`src/rtl/mem_stage_sram_ctrl.sv`:
```
// MEM-stage controller splitting 32-bit loads/stores into two 16-bit SRAM half-word accesses.
// Define SRAM_WAIT_EN to stretch each half-word phase to two cycles.
module mem_stage_sram_ctrl (
  input  logic        clk,
  input  logic        rst,
  input  logic        mem_read,
  input  logic        mem_write,
  input  logic [31:0] alu_res,
  input  logic [31:0] val_rm,
  output logic [31:0] rdata,
  output logic        ready,
  output logic [17:0] sram_addr,
  output logic [15:0] sram_dq_out,
  output logic        sram_dq_oe,
  output logic        sram_we_n,
  input  logic [15:0] sram_dq_in
);

  typedef enum logic [1:0] {StIdle, StLo, StHi, StDone} state_e;

  state_e      state_q, state_d;
  logic        is_write_q, is_write_d;
  logic [16:0] idx_q, idx_d;
  logic [31:0] val_q, val_d;
  logic [31:0] rdata_q, rdata_d;
  logic        req;
  logic [16:0] word_idx;
  logic        phase_end;

  assign req = mem_read | mem_write;

  // Data memory starts at byte 1024; the low two address bits never borrow, so slicing first is
  // equivalent to (alu_res - 1024)[18:2] with modulo-2^17 wrap.
  assign word_idx = alu_res[18:2] - 17'd256;

  logic unused_addr_bits;
  assign unused_addr_bits = ^{alu_res[31:19], alu_res[1:0]};

`ifdef SRAM_WAIT_EN
  logic wait_q, wait_d;

  always_ff @(posedge clk or posedge rst) begin
    if (rst) begin
      wait_q <= 1'b0;
    end else begin
      wait_q <= wait_d;
    end
  end

  assign phase_end = wait_q;
`else
  assign phase_end = 1'b1;
`endif

  always_comb begin
    state_d    = state_q;
    is_write_d = is_write_q;
    idx_d      = idx_q;
    val_d      = val_q;
    rdata_d    = rdata_q;
    case (state_q)
      StIdle: begin
        if (req) begin
          state_d    = StLo;
          is_write_d = mem_write;
          idx_d      = word_idx;
          val_d      = val_rm;
        end
      end
      StLo: begin
        if (phase_end) begin
          state_d = StHi;
          if (!is_write_q) rdata_d[15:0] = sram_dq_in;
        end
      end
      StHi: begin
        if (phase_end) begin
          state_d = StDone;
          if (!is_write_q) rdata_d[31:16] = sram_dq_in;
        end
      end
      StDone:  state_d = StIdle;
      default: state_d = StIdle;
    endcase
`ifdef SRAM_WAIT_EN
    // Counter restarts whenever a phase is entered and only advances while a phase is held.
    wait_d = 1'b0;
    if ((state_d == state_q) && ((state_q == StLo) || (state_q == StHi))) begin
      wait_d = ~wait_q;
    end
`endif
  end

  always_ff @(posedge clk or posedge rst) begin
    if (rst) begin
      state_q    <= StIdle;
      is_write_q <= 1'b0;
      idx_q      <= '0;
      val_q      <= '0;
      rdata_q    <= '0;
    end else begin
      state_q    <= state_d;
      is_write_q <= is_write_d;
      idx_q      <= idx_d;
      val_q      <= val_d;
      rdata_q    <= rdata_d;
    end
  end

  always_comb begin
    sram_addr   = '0;
    sram_dq_out = '0;
    sram_dq_oe  = 1'b0;
    sram_we_n   = 1'b1;
    ready       = 1'b0;
    case (state_q)
      StIdle: ready = ~req;
      StLo: begin
        sram_addr = {idx_q, 1'b0};
        if (is_write_q) begin
          sram_dq_out = val_q[15:0];
          sram_dq_oe  = 1'b1;
          sram_we_n   = 1'b0;
        end
      end
      StHi: begin
        sram_addr = {idx_q, 1'b1};
        if (is_write_q) begin
          sram_dq_out = val_q[31:16];
          sram_dq_oe  = 1'b1;
          sram_we_n   = 1'b0;
        end
      end
      StDone:  ready = 1'b1;
      default: ready = 1'b0;
    endcase
  end

  assign rdata = rdata_q;

endmodule

```
`config.mk`:
```
export PLATFORM = ihp-sg13g2
export DESIGN_NAME = mem_stage_sram_ctrl
export DESIGN_NICKNAME = d
export VERILOG_FILES = /design/src/rtl/mem_stage_sram_ctrl.sv
export SDC_FILE = /design/constraint.sdc
export NUM_CORES = 1
export LEC_CHECK = 0
export BUFFER_PORTS_ARGS = -buffer_cell sg13g2_buf_2
export CAP_MARGIN = 15
export CELL_PAD_IN_SITES_DETAIL_PLACEMENT = 1
export CELL_PAD_IN_SITES_GLOBAL_PLACEMENT = 1
export CORE_MARGIN = 24
export CORE_UTILIZATION = 41
export DETAILED_ROUTE_END_ITERATION = 7
export GPL_ROUTABILITY_DRIVEN = 0
export HOLD_SLACK_MARGIN = 0.1
export PLACE_DENSITY_LB_ADDON = 0.1
export SETUP_SLACK_MARGIN = 0.5
export SLEW_MARGIN = 40
export SYNTH_ARGS = -nofsm -noshare
export SYNTH_HDL_FRONTEND = slang
export SYNTH_SLANG_ARGS = --single-unit
```
`constraint.sdc`:
```
create_clock -name clk -period 2.85 [get_ports clk]
set_clock_uncertainty 0.05 [all_clocks]
set_input_delay 0.57 -clock clk [delete_from_list [all_inputs] [get_ports clk]]
set_output_delay 0.57 -clock clk [all_outputs]
set_load 0.005 [all_outputs]
```
[After elaboration in Yosys (flattened, before gate mapping)]
Cells that the tools add are included.
Operators by class
  add/sub/neg operators: 1
  equality and inequality tests: 4
  muxes and demuxes: 11
  bitwise gates (word level): 3
  reductions and logical operators: 5
Operators by type and width (number)
  one-hot mux 18 bit (2 select lines): 1
  two-way mux 16 bit: 2
  one-hot mux 16 bit (2 select lines): 1
  subtractor 17 x 9 -> 17 bit (second input constant): 1
  one-hot mux 2 bit (4 select lines): 1
  AND reduction 2 bit: 3
  equality test 2 bit (second input constant): 2
  two-way mux 1 bit: 4
  equality test 2 x 1 -> 1 bit (second input constant): 1
  logical NOT 2 bit: 1
  two-way mux 2 bit: 1
  inequality test 2 bit (second input constant): 1
  inverter 1 bit: 2
  one-hot mux 1 bit (2 select lines): 1
  OR reduction 2 bit: 1
  bitwise OR 1 bit: 1
Word-level totals
  flip-flop bits (word level): 84
  bits of input ports: 84
  output and inout port bits: 69
  word-level logic and storage cells: 30

[Longest topological paths before layout]
Gate-level depths: netlist (run 1).
  word-level depth: 3
  gate-level depth with buffers: 6
  gate-level depth less buffers: 4

[Least setup slack after synthesis (run 1)]
OpenSTA, ideal clock, no wires.
  path kind: input to output
  from: input mem_read
  to: output ready
  data arrival time: 802 ps
  required time: 2230 ps
  slack: 1428 ps
  cell stages on the path: 2
  path buffers: 0
  path through: nor2_1 -> a21o_1
On the way
  word-level cells in the longest chain between the ends: 3
Ends and longest elaborated chain
  from (decl): line 6  | input logic mem_read,
  bitwise OR 1 bit: line 30  | assign req = mem_read | mem_write;
  inverter 1 bit: line 117  | StIdle: ready = ~req;
  one-hot mux 1 bit (2 select lines): line 116  | case (state_q)
  to (decl): line 11  | output logic ready,
No other way between the ends.

[Final worst setup path (run 1)]
  from: register state_q[1]
  to: output sram_addr[6]
On the way
  word-level cells in the longest chain between the ends: 2
  elaborated cells on any way between the ends: 3
  those cells by class: 2 x eq/ne; 1 x mux
Ends and longest elaborated chain
  from (decl): line 21  | state_e state_q, state_d;
  from (signal assigned): line 96  | state_q <= StIdle;
  from (signal assigned): line 102  | state_q <= state_d;
  equality test 2 bit / equality test 2 x 1 -> 1 bit (equally long branches): line 116
  one-hot mux 18 bit (2 select lines) *: line 116
  to (decl): line 12  | output logic [17:0] sram_addr,
Every way passes the cells marked *; elsewhere a longest branch is shown, timed or not.

==> metrics.yaml, run 1 <==
detailed_routing:
  drtPass1Iterations: 4
  ant_nets: 0
  num_vias: 2490
  routed_wl_um: 14900
  drc: 0
  drtIter0Drc: 101
  via_per_inst: 5.45
  wl_per_cell_um: 32.6
sta:
  slew_viol_final: 0
  drv_fanout: 1
  min_period_ns: 2.17
  finalCritPeriodShare_pct: 76.1
  hold_viol_final: 0
  tightest_slew_ns: 0.248
  tns_ns: 0
  fmax_mhz: 461
  relSlewSlack_pct: 90.1
  setup_viol: 0
  rsz0062_at_grt: "no"
  holdWs_ns: 0.255
worst_setup_path:
  required_ns: 2.23
  r2r_cells: 5
  critPathKind: "flop to output port"
  worst-path-max-fanout: 8
  cp-start-kind: "flop"
  end_kind: "output port"
  arrival_ns: 1.55
pwr:
  p_per_area_nw_per_um2: 580
  leakagePower_nw: 490
  internal_power_mw: 3.75
  vdd_drop_max_mv: 5.70
  clkPwrFrac_pct: 15.4
  p_comb_share_pct: 30.8
  power_switching_mw: 1.12
  p_sw_share_pct: 23.0
  p_seq_share_pct: 53.8
floorplanning:
  start_util_pct: 42.2
  ios: 153
  fp.dieW_um: 176
  fp.dieArea_sq_um: 31000
  std_cell_rows: 33
  tap_cells: 0
  die_y_um: 176
  core_sq_um: 15900
final_layout:
  fillCellCount: 1008
  final_cell_mix: "buf_2, dfrbpq_1, mux2_1, buf_1, and2_1"
  diodes: 0
  register_area_sq_um: 4120
  fin_area_sq_um: 8400
  fin_nets: 531
  multi_input_area_sq_um: 2300
  layout-drive-gt1-share_pct: 36.1
  areaGrowthSynthToFinish_pct: 24.9
  final_cells: 457
  final_common_cell: "buf_2"
global_route:
  gr-usage-all-layers_pct: 6.45
  grt_start_max_net_pins: 17
  antenna_found_initial: 0
  grt_pass1_vias: 2905
  overflow: 0
  grt_pass1_wl_um: 21600
clock_network:
  clockBufferDepth: 2
  htree_levels: 4
  cts_made_buffers: 17
  cts_root_buffer: "buf_4"
  cts.sink_count: 84
  cts_tree: "built"
  clock_latency_ns: 0.33
  cts-resized-gates: 0
  cts.reportedPaths.clkPinSlew_ns: 0.04
place:
  dpl-instance-area_sq_um: 7930
  dp_hpwl_um: 12000
  dp_cells: 427
  numPortBuffers: 137
synthesis:
  yosysSeqAreaShare_pct: 61.2
  ys_ff_latch: 84
  syn-cell-area_sq_um: 6720
  synthCells: 273
  yosys_warnings: 1
  yosysUniqueCellTypes: 26
  syn_nets: 357
  avgSynthCellArea_sq_um: 24.6
worst_hold_path:
  holdPathStages: 2
  hp-class: "flop to flop"
flow_run:
  drv_cap: 0
status:
  status: "complete, but fails checks"
  failed_checks: "fanout limit"
[area by class of cell]
| cell class | instances | share of cell area (%) |
|---|---|---|
| Inverter | 4 | 0.324 |
| Clock inverter | 12 | 0.778 |
| Clock buffer | 17 | 4.67 |
| Sequential cell | 84 | 49.0 |
| Timing Repair Buffer | 171 | 17.8 |
| Multi-Input combinational cell | 169 | 27.4 |
[power groups by stage]
stage          Clock [mW]  Sequential (mW)  Combinational, mW
2_1_floorplan           0             2.58               1.01
3_3_place_gp            0             2.62               1.51
3_5_place_dp            0             2.64               1.54
4_1_cts             0.766             2.63               1.54
5_1_grt             0.814             2.67               1.66
6_report            0.751             2.62               1.50
[per-layer routing]
layer   vias up  wire (um)  track usage (%)
Metal1     1381          -                -
Metal2     1101       8320             16.4
Metal3        8       6530             10.1
Metal4        0         28                0
Metal5        -          0                0
[sequential cells by signal, summed over array words and instances (netlist names)]
signal      cells
rdata          32
idx_q          17
state_q         2
is_write_q      1
val_q          32
[per-stage QoR]
stage | power (mW) | setup WS [ns] | util, %
floorplan | 3.59 | 0.567 | -
global placement | 4.14 | 0.958 | 49.8
detailed placement | 4.18 | 0.955 | 49.8
CTS | 4.94 | 0.585 | 52.7
global route | 5.14 | 0.513 | 52.7
finish | 4.87 | 0.681 | 52.7
[path summary, 6_finish.rpt]
check	slack (ns)	endpoint	from
setup reg to reg	1.35	val_q[13]	state_q[0]
max in group asynchronous	1.56	rdata[21]	rst
hold / removal	0.26	idx_q[15]	idx_q[15]
hold reg to reg	0.26	idx_q[15]	idx_q[15]
min in group asynchronous	0.53	val_q[23]	rst
setup / recovery	0.68	sram_addr[6]	state_q[1]
[cell families (layout without fill, tap and decap cells)]
group | Yosys count | count (layout) | synth area share, %
flip-flops | 84 | 84 | 61.2
multiplexers | 74 | 74 | 20.0
AND/OR/NAND/NOR | 61 | 61 | 8.69
AO/OA/AOI/OAI | 28 | 28 | 4.28
buffers and inverters | 20 | 204 | 4.56
XOR/XNOR | 6 | 6 | 1.30
[Yosys cell counts]
master / count / share of area, %
dfrbpq_1: 84 / 61
mux2_1: 74 / 20
and2_1: 19 / 2.6
nor2b_1: 18 / 2.4
a22oi_1: 17 / 2.7
a21oi_1: 8 / 1.1
nor2_1: 8 / 0.86
buf_8: 7 / 2.5
buf_2: 6 / 0.81
xnor2_1: 5 / 1.1
inv_1: 3 / 0.24
nand2_1: 3 / 0.32
nor2b_2: 3 / 0.57
buf_1: 2 / 0.22
nor2_2: 2 / 0.32
nor3_2: 2 / 0.49
nor4_1: 2 / 0.32
o21ai_1: 2 / 0.27
a21o_1: 1 / 0.19
buf_16: 1 / 0.67
inv_4: 1 / 0.16
nor3_1: 1 / 0.13
nor4_2: 1 / 0.32
or2_1: 1 / 0.13
or4_1: 1 / 0.22
xor2_1: 1 / 0.22
[critical path, cell delays in order (launching register included)]
cell      delay (ns)
dfrbpq_1        0.24
inv_4           0.05
nor2_2          0.13
or2_1           0.16
buf_1           0.15
buf_1           0.13
buf_1           0.16
and2_1          0.12
buf_2           0.08
[what timing repair did]
item                                    CTS  global route
setup buffers                             0             1
endpoints found under the setup margin    0             8
hold buffers                              0             0
Note: power is estimated with default switching activity, not from simulation.
==> inputs of run 2 (changes only) <==
--- a/config.mk
+++ b/config.mk
@@ -5,12 +5,13 @@
 export SDC_FILE = /design/constraint.sdc
 export NUM_CORES = 1
 export LEC_CHECK = 0
+export ABC_AREA = 1
 export BUFFER_PORTS_ARGS = -buffer_cell sg13g2_buf_2
 export CAP_MARGIN = 15
 export CELL_PAD_IN_SITES_DETAIL_PLACEMENT = 1
 export CELL_PAD_IN_SITES_GLOBAL_PLACEMENT = 1
 export CORE_MARGIN = 24
-export CORE_UTILIZATION = 41
+export CORE_UTILIZATION = 39
 export DETAILED_ROUTE_END_ITERATION = 7
 export GPL_ROUTABILITY_DRIVEN = 0
 export HOLD_SLACK_MARGIN = 0.1
==> constraint.sdc (replaced) <==
create_clock -name clk -period 2 [get_ports clk]
set_clock_uncertainty 0.05 [all_clocks]
set_input_delay 0.4 -clock clk [delete_from_list [all_inputs] [get_ports clk]]
set_output_delay 0.4 -clock clk [all_outputs]
set_load 0.005 [all_outputs]
==> metrics.yaml, run 2 <==
floorplanning:
  ios: 153  # unchanged
  fp.dieArea_sq_um: 31900  # +2.9%
  start_util_pct: 40.8  # -1.4 points
  tap_cells: 0  # unchanged
  core_sq_um: 16300  # +2.3%
  std_cell_rows: 33  # unchanged
  fp.dieW_um: 179  # +1.4%
  die_y_um: 179  # +1.4%
worst_hold_path:
  hold_end: "idx_q[8]"
  min_from: "alu_res[10]"
  hp-class: "input port to flop"
  holdPathStages: 2  # unchanged
synthesis:
  yosysUniqueCellTypes: 23  # -12%
  avgSynthCellArea_sq_um: 19.7  # -20%
  synthCells: 338  # +24%
  synth.top_cells.by_area: "dfrbpq_1, mux2_1, o21ai_1"
  yosysSeqAreaShare_pct: 61.9  # +0.70 points
  syn_nets: 422  # +18%
  synth_top_area_share_pct: 61.9  # +0.70 points
  synth_top_cell_by_area: "dfrbpq_1"
  ys_ff_latch: 84  # unchanged
  ys.flop_type: "dfrbpq_1"
  synth_most_common_cell: "dfrbpq_1"
  syn-cell-area_sq_um: 6650  # -1.1%
  yosys_warnings: 1  # unchanged
  synth_common_cells: "dfrbpq_1, nand2_1, mux2_1, o21ai_1, inv_1"
sta:
  rsz0062_at_grt: "yes"
  setup_viol: 0  # unchanged
  drv_fanout: 1  # unchanged
  tightest_slew_ns: 0.314  # +0.0655 ns
  finalCritPeriodShare_pct: 76.1
  relSlewSlack_pct: 87.5  # -2.6 points
  hold_viol_final: 0  # unchanged
  tns_ns: 0  # unchanged
  fmax_mhz: 657
  min_period_ns: 1.52
  slew_viol_final: 0  # unchanged
pwr:
  vdd_drop_max_mv: 5.87  # +3.1%
  leakagePower_nw: 487  # -0.69%
  total_power_mw: 6.98  # +43%
  p_per_area_nw_per_um2: 804  # +39%
global_route:
  overflow: 0  # unchanged
  grt_pass1_vias: 3306  # +14%
  grt_pass1_wl_um: 23400  # +8.6%
  antenna_found_initial: 0  # unchanged
  gr-usage-all-layers_pct: 6.76  # +0.31 points
  grt_start_max_net_pins: 17  # unchanged
clock_network:
  htree_levels: 4  # unchanged
  cts.sink_count: 84  # unchanged
  clock_latency_ns: 0.34  # about the same
  cts_tree: "built"
  cts_made_buffers: 17  # unchanged
  cts_root_buffer: "buf_4"
  clockBufferDepth: 2  # unchanged
  cts.reportedPaths.clkPinSlew_ns: 0.04  # about the same
  holdBufCountCts: 0  # unchanged
detailed_routing:
  wl_per_cell_um: 29.4  # -9.6%
  num_vias: 2847  # +14%
  ant_nets: 0  # unchanged
  routed_wl_um: 15700  # +5.6%
  drtIter0Drc: 102  # +0.99%
  via_per_inst: 5.33  # -2.1%
  drc: 0  # unchanged
  drtPass1Iterations: 4  # unchanged
final_layout:
  layout-drive-gt1-share_pct: 37.6  # +1.5 points
  final_common_cell: "buf_2"
  final_cell_mix: "buf_2, dfrbpq_1, inv_1, nand2_1, mux2_1"
  fin_nets: 608  # +15%
  areaGrowthSynthToFinish_pct: 30.5
  diodes: 0  # unchanged
place:
  numPortBuffers: 137  # unchanged
  dp_hpwl_um: 12700  # +5.4%
status:
  failed_checks: "fanout limit"
  status: "complete, but fails checks"
flow_run:
  drv_cap: 0  # unchanged
worst_setup_path:
  end_kind: "output port"
  required_ns: 1.55  # -0.68 ns
  crit_slowest_cell: "dfrbpq_1"
  rr_startpoint: "state_q[0]"
  arrival_ns: 1.07  # -0.48 ns
  worst-path-max-fanout: 8  # unchanged
  critPathKind: "flop to output port"
  reg2reg_slack_ns: 0.57  # -0.78 ns
  cp-start-kind: "flop"
  r2r_cells: 8  # +3
  cpPeakStageDelay_ns: 0.18  # -0.06 ns
  r2r_end: "val_q[3]"
  crit_chain: "inv_2 > nand2_2 > inv_4 > nor2_2 > buf_8 > nor2b_2 > buf_2"
## run 2: area by class of cell
| class | count | area [sq um] |
|---|---|---|
| Multi-Input combinational cell | 200 | 2180 |
| Inverter | 37 | 212 |
| Clock inverter | 12 | 65.3 |
| Sequential cell | 84 | 4120 |
| Fill cell | 1080 | 7610 |
| Clock buffer | 17 | 392 |
| Timing Repair Buffer | 184 | 1710 |
## run 2: repair_timing
| action | CTS | global route |
|---|---|---|
| endpoints found under the setup margin | 36 | 36 |
| setup buffers | 5 | 1 |
| gates resized for setup | 26 | 16 |
| pin swaps | 2 | 3 |
## run 2: metrics by stage
stage	hold WS, ns	worst slack (ns)	util (%)	area (sq um)	instances
after detailed placement	0.230	0.438	49.2	8010	499
after CTS	0.164	0.446	52.9	8610	533
after floorplan	0.219	0.610	-	6650	338
final	0.173	0.477	53.3	8680	534
after global routing	0.140	0.362	53.3	8680	534
after global placement	0.228	0.474	49.2	8010	499
## run 2: worst max path at each step
stage | start | end | cells after the start
after global placement | mem_write | idx_q[6] | 6
after global routing | state_q[0] | sram_addr[4] | 6
final | state_q[0] | sram_addr[17] | 7
after CTS | state_q[0] | sram_addr[17] | 6
after detailed placement | mem_read | val_q[2] | 6
after floorplan | rst | idx_q[0] | 1
## run 2: cells by family (layout without fill, tap and decap cells)
group,after synthesis,in the layout,synth area share [%]
compound gates,60,60,8.62
buf+inv,54,250,6.36
flops,84,84,61.9
xor+xnor,1,1,0.218
simple gates,99,99,12.0
mux,40,40,10.9
## run 2: power breakdown
group          total, mW  switching, mW  internal, mW
registers           3.67          0.251          3.42
clock network       1.07          0.450         0.622
logic               2.23           1.04          1.19
total               6.98           1.74          5.24
## run 2: layer usage
metal	vias to the layer above	track usage (%)	part of all wire, %	wire [um]
Metal5	-	0	0	0
Metal4	0	0	0.73	114
Metal3	6	10.7	44	6840
Metal2	1277	17.0	56	8760
Metal1	1564	-	-	-
## run 2: worst max-delay path: cells and delay by family, from the launching register on
kind / cells / cell delay [ns]
AND/OR/NAND/NOR: 3 / 0.23
flip-flops: 1 / 0.18
buffers and inverters: 4 / 0.31
==> inputs of run 3 (changes only) <==
--- a/config.mk
+++ b/config.mk
@@ -5,13 +5,13 @@
 export SDC_FILE = /design/constraint.sdc
 export NUM_CORES = 1
 export LEC_CHECK = 0
-export ABC_AREA = 1
+export ABC_AREA = 0
 export BUFFER_PORTS_ARGS = -buffer_cell sg13g2_buf_2
 export CAP_MARGIN = 15
 export CELL_PAD_IN_SITES_DETAIL_PLACEMENT = 1
 export CELL_PAD_IN_SITES_GLOBAL_PLACEMENT = 1
 export CORE_MARGIN = 24
-export CORE_UTILIZATION = 39
+export CORE_UTILIZATION = 37
 export DETAILED_ROUTE_END_ITERATION = 7
 export GPL_ROUTABILITY_DRIVEN = 0
 export HOLD_SLACK_MARGIN = 0.1
==> constraint.sdc (replaced) <==
create_clock -name clk -period 1.3 [get_ports clk]
set_clock_uncertainty 0.05 [all_clocks]
set_input_delay 0.26 -clock clk [delete_from_list [all_inputs] [get_ports clk]]
set_output_delay 0.26 -clock clk [all_outputs]
set_load 0.005 [all_outputs]
==> metrics.yaml, run 3 (same netlist as run 1, synthesis figures left out) <==
status:
  status: "complete, but fails checks"
  failed_checks: "fanout limit, setup timing"
final_layout:
  final_cell_mix: "buf_2, mux2_1, dfrbpq_1, dlygate4sd3_1, buf_1"
  final_common_cell: "buf_2"
  areaGrowthSynthToFinish_pct: 54.0
  diodes: 0  # unchanged
  fin_nets: 656  # +7.9%
  layout-drive-gt1-share_pct: 38.0  # +0.33 points
detailed_routing:
  wl_per_cell_um: 30.4  # +3.2%
  drc: 0  # unchanged
  routed_wl_um: 17700  # +12%
  metal2_length_um: 10000  # +15%
  dr_wl_metal3_um: 7570  # +11%
  num_vias: 3040  # +6.8%
  drtIter0Drc: 99  # -2.9%
  drtPass1Iterations: 4  # unchanged
  wl_metal4_um: 53  # -54%
  ant_nets: 0  # unchanged
  via_per_inst: 5.22  # -2.0%
sta:
  rsz0062_at_grt: "yes"
  hold_viol_final: 0  # unchanged
  drv_fanout: 1  # unchanged
  holdWs_ns: 0.128  # -0.0455 ns
  finalCritPeriodShare_pct: 111
  min_period_ns: 1.45
  setup_viol: 35  # +35
  relSlewSlack_pct: 90.9  # +3.4 points
  slew_viol_final: 0  # unchanged
  worst_slack_ns: -0.145  # -0.623 ns
  fmax_mhz: 692
  tightest_slew_ns: 0.229  # -0.0843 ns
pwr:
  p_per_area_nw_per_um2: 1160  # +44%
  total_power_mw: 12.0  # +72%
  vdd_drop_max_mv: 8.95  # +52%
  leakagePower_nw: 509  # +4.5%
flow_run:
  drv_cap: 0  # unchanged
place:
  dp_worst_setup_slack_ns: 0.0745  # -0.364 ns
  numPortBuffers: 137  # unchanged
  dp_hpwl_um: 12100  # -4.9%
floorplanning:
  ios: 153  # unchanged
  std_cell_rows: 35  # +6.1%
  core_sq_um: 17800  # +9.2%
  die_y_um: 183  # +2.4%
  fp.dieW_um: 183  # +2.4%
  fp.dieArea_sq_um: 33400  # +4.8%
  tap_cells: 0  # unchanged
  start_util_pct: 37.8  # -3.0 points
worst_setup_path:
  end_kind: "output port"
  arrival_ns: 1.14  # +0.07 ns
  r2r_cells: 6  # -2
  rr_startpoint: "state_q[0]"
  reg2reg_slack_ns: 0.17  # -0.40 ns
  critPathKind: "flop to output port"
  worst-path-max-fanout: 4  # -4
  required_ns: 0.99  # -0.56 ns
  cp-start-kind: "flop"
  r2r_end: "rdata[4]"
clock_network:
  cts.sink_count: 84  # unchanged
  cts_tree: "built"
  clock_latency_ns: 0.33  # about the same
  clockBufferDepth: 2  # unchanged
  cts.reportedPaths.clkPinSlew_ns: 0.04  # about the same
  htree_levels: 4  # unchanged
  cts_made_buffers: 17  # unchanged
  cts_root_buffer: "buf_4"
global_route:
  grt_pass1_wl_um: 25400  # +8.4%
  grt_start_max_net_pins: 17  # unchanged
  antenna_found_initial: 0  # unchanged
  overflow: 0  # unchanged
  gr-usage-all-layers_pct: 6.88  # +0.13 points
  grt_pass1_vias: 3493  # +5.7%
worst_hold_path:
  holdPathStages: 3  # +1
  hp-class: "input port to flop"
  hold_end: "idx_q[14]"
  min_from: "alu_res[16]"
==> run 3: final cells by class <==
class | instances | area, sq um
clock buffer | 17 | 392
timing repair buffer | 296 | 3380
fill | 1089 | 7430
multi-input combinational | 169 | 2340
sequential | 84 | 4140
clock inverter | 12 | 65.3
inverter | 4 | 39.9
==> run 3: what timing repair did <==
item | 4_1_cts | 5_1_grt
setup buffers | 46 | 11
hold buffers | 62 | 0
resized for setup | 46 | 19
hold endpoints to repair | 77 | 0
cloned | 0 | 0
pin swaps | 8 | 19
setup endpoints to repair | 149 | 151
==> run 3: worst max path at each step <==
stage,from,end,cells past startpoint
floorplan,state_q[0],rdata[0],6
global placement,state_q[0],sram_addr[6],5
detailed placement,state_q[0],sram_addr[3],5
CTS,state_q[1],sram_dq_out[5],8
global route,state_q[0],sram_addr[3],5
finish,state_q[1],sram_dq_out[5],8
==> run 3: per-layer routing <==
metal | part of all wire (%) | track usage (%)
Metal5 | 0 | 0
Metal4 | 0.30 | 0
Metal3 | 43 | 10.9
Metal2 | 57 | 17.4
==> run 3: power breakdown <==
part	internal (mW)	total [mW]	switching, mW
Combinational	2.93	4.59	1.66
Clock	0.955	1.64	0.689
Sequential	5.32	5.78	0.463
==> run 3: worst max-delay path: stages (launching register included) <==
cell      delay, ns
dfrbpq_2       0.21
inv_4          0.04
nor2_2         0.09
buf_2          0.11
buf_1          0.06
buf_1          0.07
a22oi_1        0.07
nor2b_1        0.06
buf_2          0.09
==> run 3: through the flow <==
step                cells  area, sq um  utilization (%)  setup TNS [ns]
floorplan             273         6900                -               0
global placement      434         8080             45.5               0
detailed placement    434         8080             45.5               0
CTS                   571        10100             57.1           -3.80
global route          582        10400             58.2           -6.64
finish                582        10400             58.2           -3.27
